===== config.mk =====
export PLATFORM = asap7
export DESIGN_NAME = fetch_queue
export DESIGN_NICKNAME = d
export VERILOG_FILES = /design/src/rtl/fetch_queue.sv
export SDC_FILE = /design/constraint.sdc
export NUM_CORES = 1
export LEC_CHECK = 0
export BUFFER_PORTS_ARGS = -buffer_cell BUFx2_ASAP7_75t_R
export CORE_MARGIN = 2
export CORE_UTILIZATION = 25
export CORNER = TC
export CTS_CLUSTER_SIZE = 10
export DETAILED_ROUTE_END_ITERATION = 10
export PLACE_DENSITY = 0.39
export SYNTH_ARGS = -nofsm -noshare
export SYNTH_HDL_FRONTEND = slang
export SYNTH_SLANG_ARGS = --single-unit

===== constraint.sdc =====
# times in ps, capacitances in fF
create_clock -name clk -period 360 [get_ports clk]
set_clock_uncertainty 15 [all_clocks]
set_input_delay 18 -clock clk [delete_from_list [all_inputs] [get_ports clk]]
set_output_delay 18 -clock clk [all_outputs]
set_load 10 [all_outputs]

===== src/rtl/fetch_queue.sv =====
// Instruction-fetch stage: owns the fetch PC, issues sequential reads to a
// 1-cycle-latency instruction memory and buffers returned words in a FIFO.
module fetch_queue #(
  parameter int unsigned DEPTH    = 4,
  parameter logic [31:0] RESET_PC = 32'h0000_0000
) (
  input  logic        clk,
  input  logic        rst,
  output logic        imem_req,
  output logic [31:0] imem_addr,
  input  logic [31:0] imem_data,
  input  logic        redirect,
  input  logic [31:0] redirect_pc,
  output logic        inst_valid,
  output logic [31:0] inst_data,
  output logic [31:0] inst_pc,
  input  logic        inst_ready
);

  localparam int unsigned PW = (DEPTH > 1) ? $clog2(DEPTH) : 1;
  localparam int unsigned CW = PW + 1;

  logic [31:0]   fifo_data [DEPTH];
  logic [31:0]   fifo_pc   [DEPTH];
  logic [PW-1:0] rd_ptr;
  logic [PW-1:0] wr_ptr;
  logic [CW-1:0] count;
  logic          inflight;
  logic [31:0]   inflight_pc;
  logic [31:0]   fetch_pc;

  logic [CW:0]   occupancy;
  logic          push;
  logic          pop;
  logic          has_entry;

  // Slots reserved by an in-flight read count as occupied so a response can
  // never overrun the FIFO; a same-cycle pop deliberately frees nothing.
  assign occupancy = {1'b0, count} + {{CW{1'b0}}, inflight};
  assign imem_req  = !rst && !redirect && (occupancy < (CW+1)'(DEPTH));
  assign imem_addr = fetch_pc;

  assign has_entry  = (count != '0);
  assign push       = inflight;
  assign pop        = has_entry && inst_ready;

  assign inst_valid = !rst && has_entry;
  assign inst_data  = inst_valid ? fifo_data[rd_ptr] : '0;
  assign inst_pc    = inst_valid ? fifo_pc[rd_ptr]   : '0;

  always_ff @(posedge clk) begin
    if (rst) begin
      fetch_pc    <= RESET_PC;
      rd_ptr      <= '0;
      wr_ptr      <= '0;
      count       <= '0;
      inflight    <= 1'b0;
      inflight_pc <= '0;
    end else if (redirect) begin
      // Flush wins over any response or pop arriving in the same cycle.
      fetch_pc <= redirect_pc & 32'hFFFF_FFFC;
      rd_ptr   <= '0;
      wr_ptr   <= '0;
      count    <= '0;
      inflight <= 1'b0;
    end else begin
      if (imem_req) begin
        fetch_pc    <= fetch_pc + 32'd4;
        inflight    <= 1'b1;
        inflight_pc <= fetch_pc;
      end else begin
        inflight <= 1'b0;
      end
      if (push) wr_ptr <= wr_ptr + 1'b1;
      if (pop)  rd_ptr <= rd_ptr + 1'b1;
      case ({push, pop})
        2'b10:   count <= count + 1'b1;
        2'b01:   count <= count - 1'b1;
        default: count <= count;
      endcase
    end
  end

  always_ff @(posedge clk) begin
    if (!rst && !redirect && push) begin
      fifo_data[wr_ptr] <= imem_data;
      fifo_pc[wr_ptr]   <= inflight_pc;
    end
  end

endmodule


==> insert_results.sql, run 1 <==
INSERT INTO impl_metrics (metric_group, metric, value, unit) VALUES
('power_and_ir_drop', 'irDropWorstVdd', '3.56', 'mV'),
('die', 'core', '857', 'um2'),
('power_and_ir_drop', 'cellPowerDensity', '10400', 'nW/um2'),
('synthesis', 'yosys.cell_types.count', '37', ''),
('power_and_ir_drop', 'totalPowerFinal', '2.96', 'mW'),
('placement', 'place_worst_setup_slack', '34.7', 'ps'),
('timing', 'post-route-worst-setup-slack', '-11.8', 'ps'),
('global_route', 'grt_pass1_vias', '15300', ''),
('synthesis', 'synth_ff_type', 'DFFHQNx1_ASAP7_75t_R', ''),
('critical_path', 'rrSetupSlack', '17', 'ps'),
('timing', 'finalHoldViolations', '0', ''),
('drt', 'route.vias.total', '16600', ''),
('critical_path', 'critical_path.startpoint_type', 'register', ''),
('power_and_ir_drop', 'power.static_leakage', '311', 'nW'),
('die', 'floorplan.initialDensity', '25.4', '%'),
('drt', 'routed_via_density', '6.76', ''),
('die', 'die_area', '1120', 'um2'),
('critical_path', 'crit_end', 'inst_data[3]', ''),
('critical_path', 'crit_path_required_time', '327', 'ps'),
('timing', 'minimum_clock_period', '372', 'ps'),
('global_route', 'largest_net_degree_at_the_start_of_global_routing', '57', ''),
('run', 'cap_violations', '0', ''),
('placement', 'place.gp.congestion', '0.527', ''),
('timing', 'unrepaired_setup_endpoints_after_global_routing', 'true', ''),
('clock_tree', 'cts.clk_slew.worst_paths', '11', 'ps'),
('clock_tree', 'clk_root_buffer_cell', 'BUFx8_ASAP7_75t_R', ''),
('final_layout', 'nFillCells', '4100', ''),
('synthesis', 'synthesis.instances', '1705', ''),
('final_layout', 'nNetsFinal', '2246', ''),
('die', 'die-height', '33.5', 'um'),
('final_layout', 'final_layout_size_suffix_gt1_share', '50.4', '%'),
('drt', 'detail_route.wl_per_cell', '2.58', 'um'),
('global_route', 'globalRouteOverflowTotal', '0', ''),
('hold_path', 'kind_of_path_behind_the_tightest_hold_check', 'input pin to register', ''),
('critical_path', 'worst_path_arrival_time', '339', 'ps'),
('synthesis', 'postSynthAreaPerCell', '0.127', 'um2'),
('final_layout', 'antennaDiodeCount', '0', ''),
('timing', 'fmax', '2690', 'MHz'),
('drt', 'detail_route.first_pass.iterations', '3', ''),
('die', 'core.rowCount', '108', ''),
('drt', 'post-route-drc-count', '0', ''),
('critical_path', 'regToRegEndpoint', 'imem_addr[27]', ''),
('critical_path', 'critical_path_class', 'register to output pin', ''),
('clock_tree', 'clockBufferDepth', '3', ''),
('drt', 'route.final.wire_length', '6.33', 'mm'),
('run_status', 'outcome', 'complete, but fails checks', ''),
('synthesis', 'post_synth_instance_area', '217', 'um2'),
('placement', 'dp_hpwl', '3.66', 'mm'),
('timing', 'finalCritPeriodShare', '103', '%'),
('critical_path', 'endpoint_kind', 'output pin', ''),
('die', 'chipWidth', '33.5', 'um'),
('global_route', 'globalRouteTotalUtil', '6.43', '%'),
('run_status', 'failing_checks', 'negative setup slack', ''),
('critical_path', 'timing.critical_path.fanout_max', '6', ''),
('placement', 'buffer_ports.inserted', '159', ''),
('placement', 'placed_cells', '2057', ''),
('synthesis', 'yosys_register_bits', '318', ''),
('timing', 'tns', '-377', 'ps'),
('clock_tree', 'tritoncts.num_buffers', '37', ''),
('drt', 'route.antenna.remaining_nets', '0', ''),
('timing', 'hold_ws', '6.25', 'ps'),
('critical_path', 'reg2reg_depth', '8', ''),
('timing', 'tightest_slew', '135', 'ps'),
('final_layout', 'fin_cells', '2456', ''),
('final_layout', 'flow.area_growth_from_synthesis', '30.3', '%'),
('clock_tree', 'clk_latency', '94', 'ps'),
('clock_tree', 'h_tree_depth_reported_by_cts', '2', ''),
('timing', 'slew_viol_final', '0', ''),
('timing', 'timing.max_slew.rel_slack', '57.7', '%'),
('synthesis', 'synth.yosys.seq_area_share', '42.7', '%'),
('clock_tree', 'clock_tree_from_tritoncts', 'built', ''),
('drt', 'drtIter0Drc', '263', ''),
('synthesis', 'yosys_warnings', '1', ''),
('timing', 'timing.final.setup_violations', '53', ''),
('global_route', 'grt_pass1_wl', '9.02', 'mm'),
('die', 'ioPinCount', '166', ''),
('synthesis', 'synth_async_sr_flop_share', '0', '%'),
('critical_path', 'crit-reg2reg-launch', 'count[1]', ''),
('clock_tree', 'clock_sinks', '318', '');
[cells by family after synthesis]
family / Yosys count / synth area share, %
and+or+nand+nor: 514 / 21.1
xor gates and xnor gates: 9 / 0.671
buffers and inverters: 305 / 8.12
DFF: 318 / 42.7
other: 1 / 0.0201
AOI/OAI and AO/OA: 558 / 27.4
[cells in the final DEF, fill, tap and decap left out, types with 79 or more instances in the layout]
cell                  count
BUFx2_ASAP7_75t_R       416
INVx1_ASAP7_75t_R       166
OA211x2_ASAP7_75t_R     149
BUFx6f_ASAP7_75t_R       79
DFFHQNx1_ASAP7_75t_R    315
AO21x1_ASAP7_75t_R      142
AND2x2_ASAP7_75t_R      134
OA21x2_ASAP7_75t_R      158
NAND2x1_ASAP7_75t_R     200
NOR2x1_ASAP7_75t_R       92
[layout make-up]
class                      instances  area, um2  area share [%]
multi-input combinational       1081        108            38.2
sequential                       318       92.8            32.8
timing repair buffer             569       54.0            19.1
clock buffer                      44       11.9            4.22
tap                              271       7.90            2.79
inverter                         167       7.32            2.59
clock inverter                     2      0.816           0.288
tie                                4      0.175          0.0618
[metrics by stage]
step / util (%) / cell area [um2]
final: 33.0 / 283
after global routing: 33.0 / 283
after CTS: 32.4 / 277
after detailed placement: 27.2 / 233
after global placement: 27.2 / 233
after floorplan: - / 217
[power breakdown]
group          internal, mW  total [mW]  switching, mW
sequential             1.21        1.31         0.0946
clock                 0.697        1.15          0.453
combinational         0.288       0.498          0.210
total                  2.20        2.96          0.758
[how the worst min path moves through the flow]
| stage | endpoint | slack [ps] | depth (start not counted) | from |
|---|---|---|---|---|
| floorplan | imem_addr[23] | 10 | 2 | redirect_pc[23] |
| global placement | imem_addr[12] | 30 | 3 | redirect_pc[12] |
| detailed placement | imem_addr[12] | 31 | 3 | redirect_pc[12] |
| CTS | fifo_data[1][28] | 0.1 | 6 | imem_data[28] |
| global route | imem_addr[2] | 2 | 6 | redirect_pc[2] |
| finish | fifo_data[0][12] | 6 | 6 | imem_data[12] |
[sequential cells by signal (all words and copies together) (netlist names), named ones only]
| name | count |
|---|---|
| fifo_pc | 120 |
| inflight | 1 |
| fifo_data | 128 |
| rd_ptr | 2 |
| wr_ptr | 2 |
| imem_addr | 30 |
| inflight_pc | 30 |
| count | 3 |
[metal layers]
layer	track usage, %	vias up	wire length, um
M2	15.3	9238	2800
M4	1.42	158	324
M5	1.30	0	174
M1	-	6622	-
M6	0	0	0
M3	13.1	586	3030
M7	0	-	0
[critical path: stages (launching register included)]
cell	delay [ps]
DFFHQNx3_ASAP7_75t_R	74
BUFx6f_ASAP7_75t_R	29
BUFx12f_ASAP7_75t_R	21
BUFx16f_ASAP7_75t_R	26
NAND2x2_ASAP7_75t_R	10
OA211x2_ASAP7_75t_R	28
OA21x2_ASAP7_75t_R	25
BUFx6f_ASAP7_75t_R	23
[cells in the mapped netlist, types with 4 or more instances]
cell type / number / share of area [%]
BUFx3_ASAP7_75t_R: 8 / 0.32
DFFHQNx1_ASAP7_75t_R: 318 / 43
OAI21x1_ASAP7_75t_R: 6 / 0.32
AND3x1_ASAP7_75t_R: 10 / 0.40
NOR2x1_ASAP7_75t_R: 93 / 3.7
INVx1_ASAP7_75t_R: 167 / 3.4
AO32x1_ASAP7_75t_R: 16 / 0.86
AO22x1_ASAP7_75t_R: 5 / 0.30
OA21x2_ASAP7_75t_R: 158 / 7.4
XOR2x2_ASAP7_75t_R: 4 / 0.30
AOI21x1_ASAP7_75t_R: 68 / 3.7
AOI211x1_ASAP7_75t_R: 4 / 0.32
OA211x2_ASAP7_75t_R: 149 / 8.0
BUFx2_ASAP7_75t_R: 128 / 4.3
OR2x2_ASAP7_75t_R: 4 / 0.16
OR4x1_ASAP7_75t_R: 20 / 0.94
AO21x1_ASAP7_75t_R: 142 / 5.7
AND4x1_ASAP7_75t_R: 5 / 0.23
NAND2x1_ASAP7_75t_R: 219 / 8.8
AND2x2_ASAP7_75t_R: 134 / 5.4
OR3x1_ASAP7_75t_R: 14 / 0.56
OR5x1_ASAP7_75t_R: 7 / 0.38
XNOR2x2_ASAP7_75t_R: 4 / 0.30
AOI22x1_ASAP7_75t_R: 4 / 0.27
[repair_timing]
| action | in CTS | in global routing |
|---|---|---|
| resized for setup | 221 | 78 |
| cloned | 12 | 11 |
| hold buffers | 316 | 0 |
| setup buffers | 7 | 8 |
| hold endpoints to repair | 177 | 0 |
| setup endpoints to repair | 64 | 64 |
| pin swaps | 35 | 21 |
(Power assumes the default switching activity.)
==> run 2, diff against run 1 <==
==> constraint.sdc (replaced) <==
# times in ps, capacitances in fF
create_clock -name clk -period 360 [get_ports clk]
set_clock_uncertainty 15 [all_clocks]
set_input_delay 72 -clock clk [delete_from_list [all_inputs] [get_ports clk]]
set_output_delay 72 -clock clk [all_outputs]
set_load 10 [all_outputs]
==> run 2 against run 1 <==
Compared with the run above:
- the flow still finishes with violations (negative setup slack)
- first-iteration DRC count up 32%
- non-clock buffer count down 246
- cell area down 4.7%
- sequential share of layout area up 1.6 points
- critical endpoint is now inst_pc[13]
- largest power group unchanged
- sequential power about the same
- register-to-register slack better by 3 ps
==> insert_results.sql, run 2 (synthesis gave the netlist of run 1 again) <==
INSERT INTO impl_metrics (metric_group, metric, value, unit) VALUES
('drt', 'routed_via_density', '7.08', ''),
('timing', 'finalHoldViolations', '0', ''),
('final_layout', 'flow.area_growth_from_synthesis', '24.2', '%'),
('final_layout', 'nNetsFinal', '2000', ''),
('drt', 'detail_route.wl_per_cell', '2.81', 'um'),
('critical_path', 'regToRegEndpoint', 'imem_addr[30]', ''),
('timing', 'minimum_clock_period', '428', 'ps'),
('timing', 'timing.max_slew.rel_slack', '55.7', '%'),
('placement', 'dp_hpwl', '3.80', 'mm'),
('power_and_ir_drop', 'irDropWorstVdd', '3.35', 'mV'),
('critical_path', 'critical_path.startpoint_type', 'register', ''),
('global_route', 'globalRouteTotalUtil', '6.47', '%'),
('hold_path', 'min_from', 'redirect_pc[19]', ''),
('clock_tree', 'clock_tree_from_tritoncts', 'built', ''),
('final_layout', 'fin_cells', '2210', ''),
('critical_path', 'reg2reg_depth', '8', ''),
('power_and_ir_drop', 'intPower', '2.13', 'mW'),
('drt', 'detail_route.first_pass.iterations', '4', ''),
('clock_tree', 'h_tree_depth_reported_by_cts', '2', ''),
('drt', 'drtIter0Drc', '348', ''),
('drt', 'route.vias.total', '15600', ''),
('critical_path', 'crit-reg2reg-launch', 'count[1]', ''),
('die', 'floorplan.initialDensity', '25.4', '%'),
('final_layout', 'highest_count_cells_in_the_layout_ignoring_fill_and_taps', '316 x DFFHQNx1_ASAP7_75t_R, 180 x NAND2x1_ASAP7_75t_R, 165 x INVx1_ASAP7_75t_R, 158 x OA21x2_ASAP7_75t_R, 149 x OA211x2_ASAP7_75t_R', ''),
('clock_tree', 'clock_sinks', '318', ''),
('final_layout', 'layout.cells.most_common', 'DFFHQNx1_ASAP7_75t_R', ''),
('critical_path', 'critical_path_class', 'register to output pin', ''),
('power_and_ir_drop', 'comb_power_share', '15.1', '%'),
('run_status', 'outcome', 'complete, but fails checks', ''),
('critical_path', 'crit_path_required_time', '273', 'ps'),
('power_and_ir_drop', 'share_clk_of_total_power', '39.1', '%'),
('die', 'die-height', '33.5', 'um'),
('drt', 'route.antenna.remaining_nets', '0', ''),
('placement', 'buffer_ports.inserted', '159', ''),
('timing', 'unrepaired_setup_endpoints_after_global_routing', 'true', ''),
('drt', 'post-route-drc-count', '0', ''),
('placement', 'placed_cells', '2069', ''),
('clock_tree', 'clk_root_buffer_cell', 'BUFx8_ASAP7_75t_R', ''),
('global_route', 'grt_pass1_vias', '14300', ''),
('timing', 'fmax', '2330', 'MHz'),
('timing', 'post-route-worst-setup-slack', '-68.4', 'ps'),
('placement', 'place.gp.congestion', '0.532', ''),
('power_and_ir_drop', 'totalPowerFinal', '2.86', 'mW'),
('power_and_ir_drop', 'cellPowerDensity', '10600', 'nW/um2'),
('die', 'core', '857', 'um2'),
('die', 'die_area', '1120', 'um2'),
('power_and_ir_drop', 'power.static_leakage', '310', 'nW'),
('timing', 'tightest_slew', '142', 'ps'),
('global_route', 'grt_pass1_wl', '8.95', 'mm'),
('clock_tree', 'tritoncts.num_buffers', '37', ''),
('final_layout', 'registers.top_by_ff_count', 'fifo_data', ''),
('hold_path', 'min_delay_path_depth', '3', ''),
('final_layout', 'antennaDiodeCount', '0', ''),
('timing', 'timing.final.setup_violations', '63', ''),
('final_layout', 'final_layout_size_suffix_gt1_share', '45.1', '%'),
('die', 'core.rowCount', '108', ''),
('run_status', 'failing_checks', 'negative setup slack', ''),
('die', 'chipWidth', '33.5', 'um'),
('hold_path', 'kind_of_path_behind_the_tightest_hold_check', 'input pin to register', ''),
('clock_tree', 'clk_latency', '92', 'ps'),
('timing', 'finalCritPeriodShare', '119', '%'),
('die', 'ioPinCount', '166', ''),
('timing', 'slew_viol_final', '0', ''),
('global_route', 'globalRouteOverflowTotal', '0', ''),
('critical_path', 'timing.critical_path.fanout_max', '8', ''),
('clock_tree', 'clockBufferDepth', '3', ''),
('run', 'cap_violations', '0', ''),
('power_and_ir_drop', 'total_net_switching_power', '0.732', 'mW'),
('clock_tree', 'cts.clk_slew.worst_paths', '11', 'ps'),
('hold_path', 'hold-path-endpoint', 'imem_addr[19]', ''),
('final_layout', 'flip_flop_count_of_the_largest_register_all_copies_and_words_added', '128', ''),
('power_and_ir_drop', 'switching_share', '25.6', '%'),
('global_route', 'largest_net_degree_at_the_start_of_global_routing', '78', ''),
('final_layout', 'largestRegisters', 'fifo_data x128, fifo_pc x120', ''),
('power_and_ir_drop', 'seqPwrFrac', '45.8', '%'),
('drt', 'route.final.wire_length', '6.22', 'mm'),
('critical_path', 'rrSetupSlack', '21', 'ps'),
('critical_path', 'endpoint_kind', 'output pin', ''),
('critical_path', 'worst_path_arrival_time', '341', 'ps'),
('placement', 'place_worst_setup_slack', '6.32', 'ps'),
('timing', 'hold_ws', '8.13', 'ps');
==> run 2: how the worst max path moves through the flow <==
stage / end / startpoint / slack [ps] / depth (start not counted)
finish: inst_pc[13] / register / -68 / 6
global route: inst_pc[12] / register / -84 / 7
CTS: inst_pc[13] / register / -74 / 6
detailed placement: imem_addr[24] / rst / 6 / 7
global placement: imem_addr[24] / rst / 9 / 7
floorplan: imem_req / rst / 25 / 6
==> run 2: timing repair <==
item	4_1_cts	5_1_grt
endpoints found under the setup margin	64	64
hold buffers	43	0
gates resized for setup	282	57
setup buffers	20	10
cloned	20	6
pin swaps	29	63
hold endpoints to repair	74	0
==> run 2: routing by layer <==
metal / vias up / track usage [%] / wire (um)
M5: 0 / 1.53 / 207
M3: 637 / 12.4 / 2810
M1: 6128 / - / -
M4: 166 / 1.78 / 383
M7: - / 0 / 0
M2: 8716 / 15.9 / 2820
M6: 0 / 0 / 0
==> run 2: power groups by stage <==
stage / Clock, mW / Combinational [mW] / Sequential, mW
after global routing: 1.18 / 0.455 / 1.32
after global placement: 0 / 0.400 / 1.33
after CTS: 1.14 / 0.428 / 1.31
after floorplan: 0 / 0.337 / 1.32
final: 1.12 / 0.433 / 1.31
after detailed placement: 0 / 0.401 / 1.33
==> run 2: worst max-delay path, stage by stage (launching register included) <==
cell	delay, ps
DFFHQNx3_ASAP7_75t_R	79
BUFx6f_ASAP7_75t_R	30
BUFx12f_ASAP7_75t_R	19
BUFx16f_ASAP7_75t_R	25
OA211x2_ASAP7_75t_R	31
OA21x2_ASAP7_75t_R	30
BUFx6f_ASAP7_75t_R	26
==> run 2: per-stage QoR <==
stage / instance area (um2) / TNS [ps] / util [%]
CTS: 265 / -4089 / 31.0
finish: 270 / -3727 / 31.5
detailed placement: 236 / 0 / 27.5
floorplan: 217 / 0 / -
global placement: 236 / 0 / 27.5
global route: 270 / -4640 / 31.5
==> run 2: layout make-up <==
| class | count | area (um2) |
|---|---|---|
| clock inverter | 2 | 0.292 |
| tie | 4 | 0.175 |
| tap | 271 | 7.90 |
| timing repair buffer | 323 | 40.4 |
| fill | 4013 | 587 |
| clock buffer | 44 | 11.7 |
| inverter | 167 | 7.35 |
| multi-input combinational | 1081 | 109 |
| sequential | 318 | 92.8 |
==> run 3, diff against run 2 <==
==> constraint.sdc (replaced) <==
# times in ps, capacitances in fF
create_clock -name clk -period 555 [get_ports clk]
set_clock_uncertainty 15 [all_clocks]
set_input_delay 111 -clock clk [delete_from_list [all_inputs] [get_ports clk]]
set_output_delay 111 -clock clk [all_outputs]
set_load 10 [all_outputs]
==> run 3 against run 2 <==
Compared with the run above:
- the flow now finishes without violations
- global-route usage decreased by 0.48 points
- die area unchanged
- sequential power shrank 35%
- utilization is 3.2 points lower
- combinational power down 42%
- worst setup slack better by 86 ps
- critical endpoint is now inst_data[17]
==> insert_results.sql, run 3 (synthesis gave the netlist of run 1 again) <==
INSERT INTO impl_metrics (metric_group, metric, value, unit) VALUES
('drt', 'detail_route.first_pass.iterations', '4', ''),
('final_layout', 'layout.cells.most_common', 'DFFHQNx1_ASAP7_75t_R', ''),
('final_layout', 'largestRegisters', 'fifo_data x128, fifo_pc x120', ''),
('die', 'die_area', '1120', 'um2'),
('clock_tree', 'tritoncts.num_buffers', '37', ''),
('hold_path', 'kind_of_path_behind_the_tightest_hold_check', 'input pin to register', ''),
('clock_tree', 'clock_tree_from_tritoncts', 'built', ''),
('clock_tree', 'clk_root_buffer_cell', 'BUFx8_ASAP7_75t_R', ''),
('die', 'die-height', '33.5', 'um'),
('critical_path', 'critical_path.startpoint_type', 'register', ''),
('drt', 'route.vias.total', '14800', ''),
('drt', 'routed_via_density', '7.14', ''),
('clock_tree', 'cts_resized', '0', ''),
('timing', 'finalCritPeriodShare', '96.9', '%'),
('critical_path', 'rrSetupSlack', '186', 'ps'),
('final_layout', 'nNetsFinal', '1858', ''),
('die', 'core.rowCount', '108', ''),
('critical_path', 'crit_path_required_time', '429', 'ps'),
('timing', 'minimum_clock_period', '538', 'ps'),
('clock_tree', 'cts.clk_slew.worst_paths', '11', 'ps'),
('power_and_ir_drop', 'irDropWorstVdd', '2.40', 'mV'),
('drt', 'drtIter0Drc', '317', ''),
('timing', 'tns', '0', 'ps'),
('timing', 'hold_ws', '25.6', 'ps'),
('global_route', 'globalRouteOverflowTotal', '0', ''),
('global_route', 'grt_pass1_vias', '13500', ''),
('die', 'floorplan.initialDensity', '25.4', '%'),
('die', 'ioPinCount', '166', ''),
('clock_tree', 'post_cts_repair_timing_setup_buffer_count', '0', ''),
('die', 'chipWidth', '33.5', 'um'),
('clock_tree', 'clk_latency', '93', 'ps'),
('final_layout', 'registers.top_by_ff_count', 'fifo_data', ''),
('timing', 'finalHoldViolations', '0', ''),
('placement', 'dp_hpwl', '3.48', 'mm'),
('final_layout', 'post-route-cell-area', '242', 'um2'),
('global_route', 'largest_net_degree_at_the_start_of_global_routing', '94', ''),
('critical_path', 'cpMaxStageDelayCell', 'DFFHQNx3_ASAP7_75t_R', ''),
('clock_tree', 'post_cts_hold_buffer_count', '0', ''),
('clock_tree', 'h_tree_depth_reported_by_cts', '2', ''),
('final_layout', 'flow.area_growth_from_synthesis', '11.5', '%'),
('timing', 'unrepaired_setup_endpoints_after_global_routing', 'false', ''),
('global_route', 'globalRouteTotalUtil', '5.99', '%'),
('timing', 'tightest_slew', '189', 'ps'),
('critical_path', 'cell_chain_of_the_critical_path', 'BUFx6f > OA211x2 > OA21x2 > BUFx2', ''),
('placement', 'place.gp.congestion', '0.522', ''),
('critical_path', 'worst_path_arrival_time', '412', 'ps'),
('critical_path', 'critPathMaxStageDelay', '98', 'ps'),
('timing', 'timing.max_slew.rel_slack', '40.9', '%'),
('timing', 'timing.final.setup_violations', '0', ''),
('critical_path', 'endpoint_kind', 'output pin', ''),
('drt', 'route.final.wire_length', '5.71', 'mm'),
('drt', 'route.antenna.remaining_nets', '0', ''),
('placement', 'buffer_ports.inserted', '159', ''),
('power_and_ir_drop', 'power.static_leakage', '237', 'nW'),
('timing', 'slew_viol_final', '0', ''),
('final_layout', 'final_layout_size_suffix_gt1_share', '38.5', '%'),
('critical_path', 'critical_path_class', 'register to output pin', ''),
('placement', 'detailed_place.area', '229', 'um2'),
('power_and_ir_drop', 'cellPowerDensity', '7610', 'nW/um2'),
('final_layout', 'flip_flop_count_of_the_largest_register_all_copies_and_words_added', '128', ''),
('final_layout', 'highest_count_cells_in_the_layout_ignoring_fill_and_taps', '316 x DFFHQNx1_ASAP7_75t_R, 219 x NAND2x1_ASAP7_75t_R, 166 x INVx1_ASAP7_75t_R, 164 x BUFx2_ASAP7_75t_R, 158 x OA21x2_ASAP7_75t_R', ''),
('die', 'core', '857', 'um2'),
('clock_tree', 'clockBufferDepth', '3', ''),
('run', 'cap_violations', '0', ''),
('final_layout', 'fin_cells', '2068', ''),
('placement', 'placed_cells', '2022', ''),
('drt', 'detail_route.wl_per_cell', '2.76', 'um'),
('critical_path', 'timing.critical_path.fanout_max', '72', ''),
('drt', 'post-route-drc-count', '0', ''),
('timing', 'fmax', '1860', 'MHz'),
('final_layout', 'antennaDiodeCount', '0', ''),
('clock_tree', 'clock_sinks', '318', ''),
('global_route', 'grt_pass1_wl', '8.37', 'mm'),
('run_status', 'outcome', 'complete, no violations', '');
[run 3: changes by cell type in the layout (fill, tap and decap cells not counted), sizes merged]
| cell | change |
|---|---|
| BUF | -142 |
| CKINVDC | +2 |
| INV | -2 |
[run 3: cell type report]
class,count,area (um2)
clock buffer,44,11.9
tap,271,7.90
inverter,167,7.32
fill,3910,615
multi-input combinational,1081,107
clock inverter,2,0.816
sequential,318,92.8
tie,4,0.175
timing repair buffer,181,14.4
[run 3: through the flow]
stage	worst slack (ps)	utilization, %	power, mW
2_1_floorplan	142	-	1.07
3_3_place_gp	127	26.8	1.11
3_5_place_dp	127	26.8	1.12
4_1_cts	26.3	28.3	1.86
5_1_grt	4.37	28.3	1.90
6_report	17.2	28.3	1.84
[run 3: layer usage]
metal,GRT usage (%),vias to the layer above,wire (um)
M7,0,-,0
M6,0,0,0
M5,1.54,4,219
M4,1.88,150,382
M3,11.2,583,2520
M2,14.6,8180,2590
M1,-,5845,-
[run 3: critical path, delay by kind of cell, from the launching register on]
family                 cells  cell delay [ps]
flip-flops                 1               98
buffers and inverters      2               87
AO/OA/AOI/OAI              2               90
[run 3: final timing paths]
path / endpoint / cells past startpoint / startpoint
max: inst_data[17] / 4 / register
max reg2reg: imem_addr[22] / 6 / inflight
min: imem_addr[23] / 3 / redirect_pc[23]
min reg2reg: fifo_pc[1][19] / 1 / fifo_pc[1][19]
[run 3: report_power, final]
group | total, mW | internal (mW) | switching (mW) | leakage [nW]
registers | 0.849 | 0.787 | 0.0623 | 70.9
logic | 0.249 | 0.134 | 0.115 | 147
clock network | 0.743 | 0.452 | 0.291 | 19.3
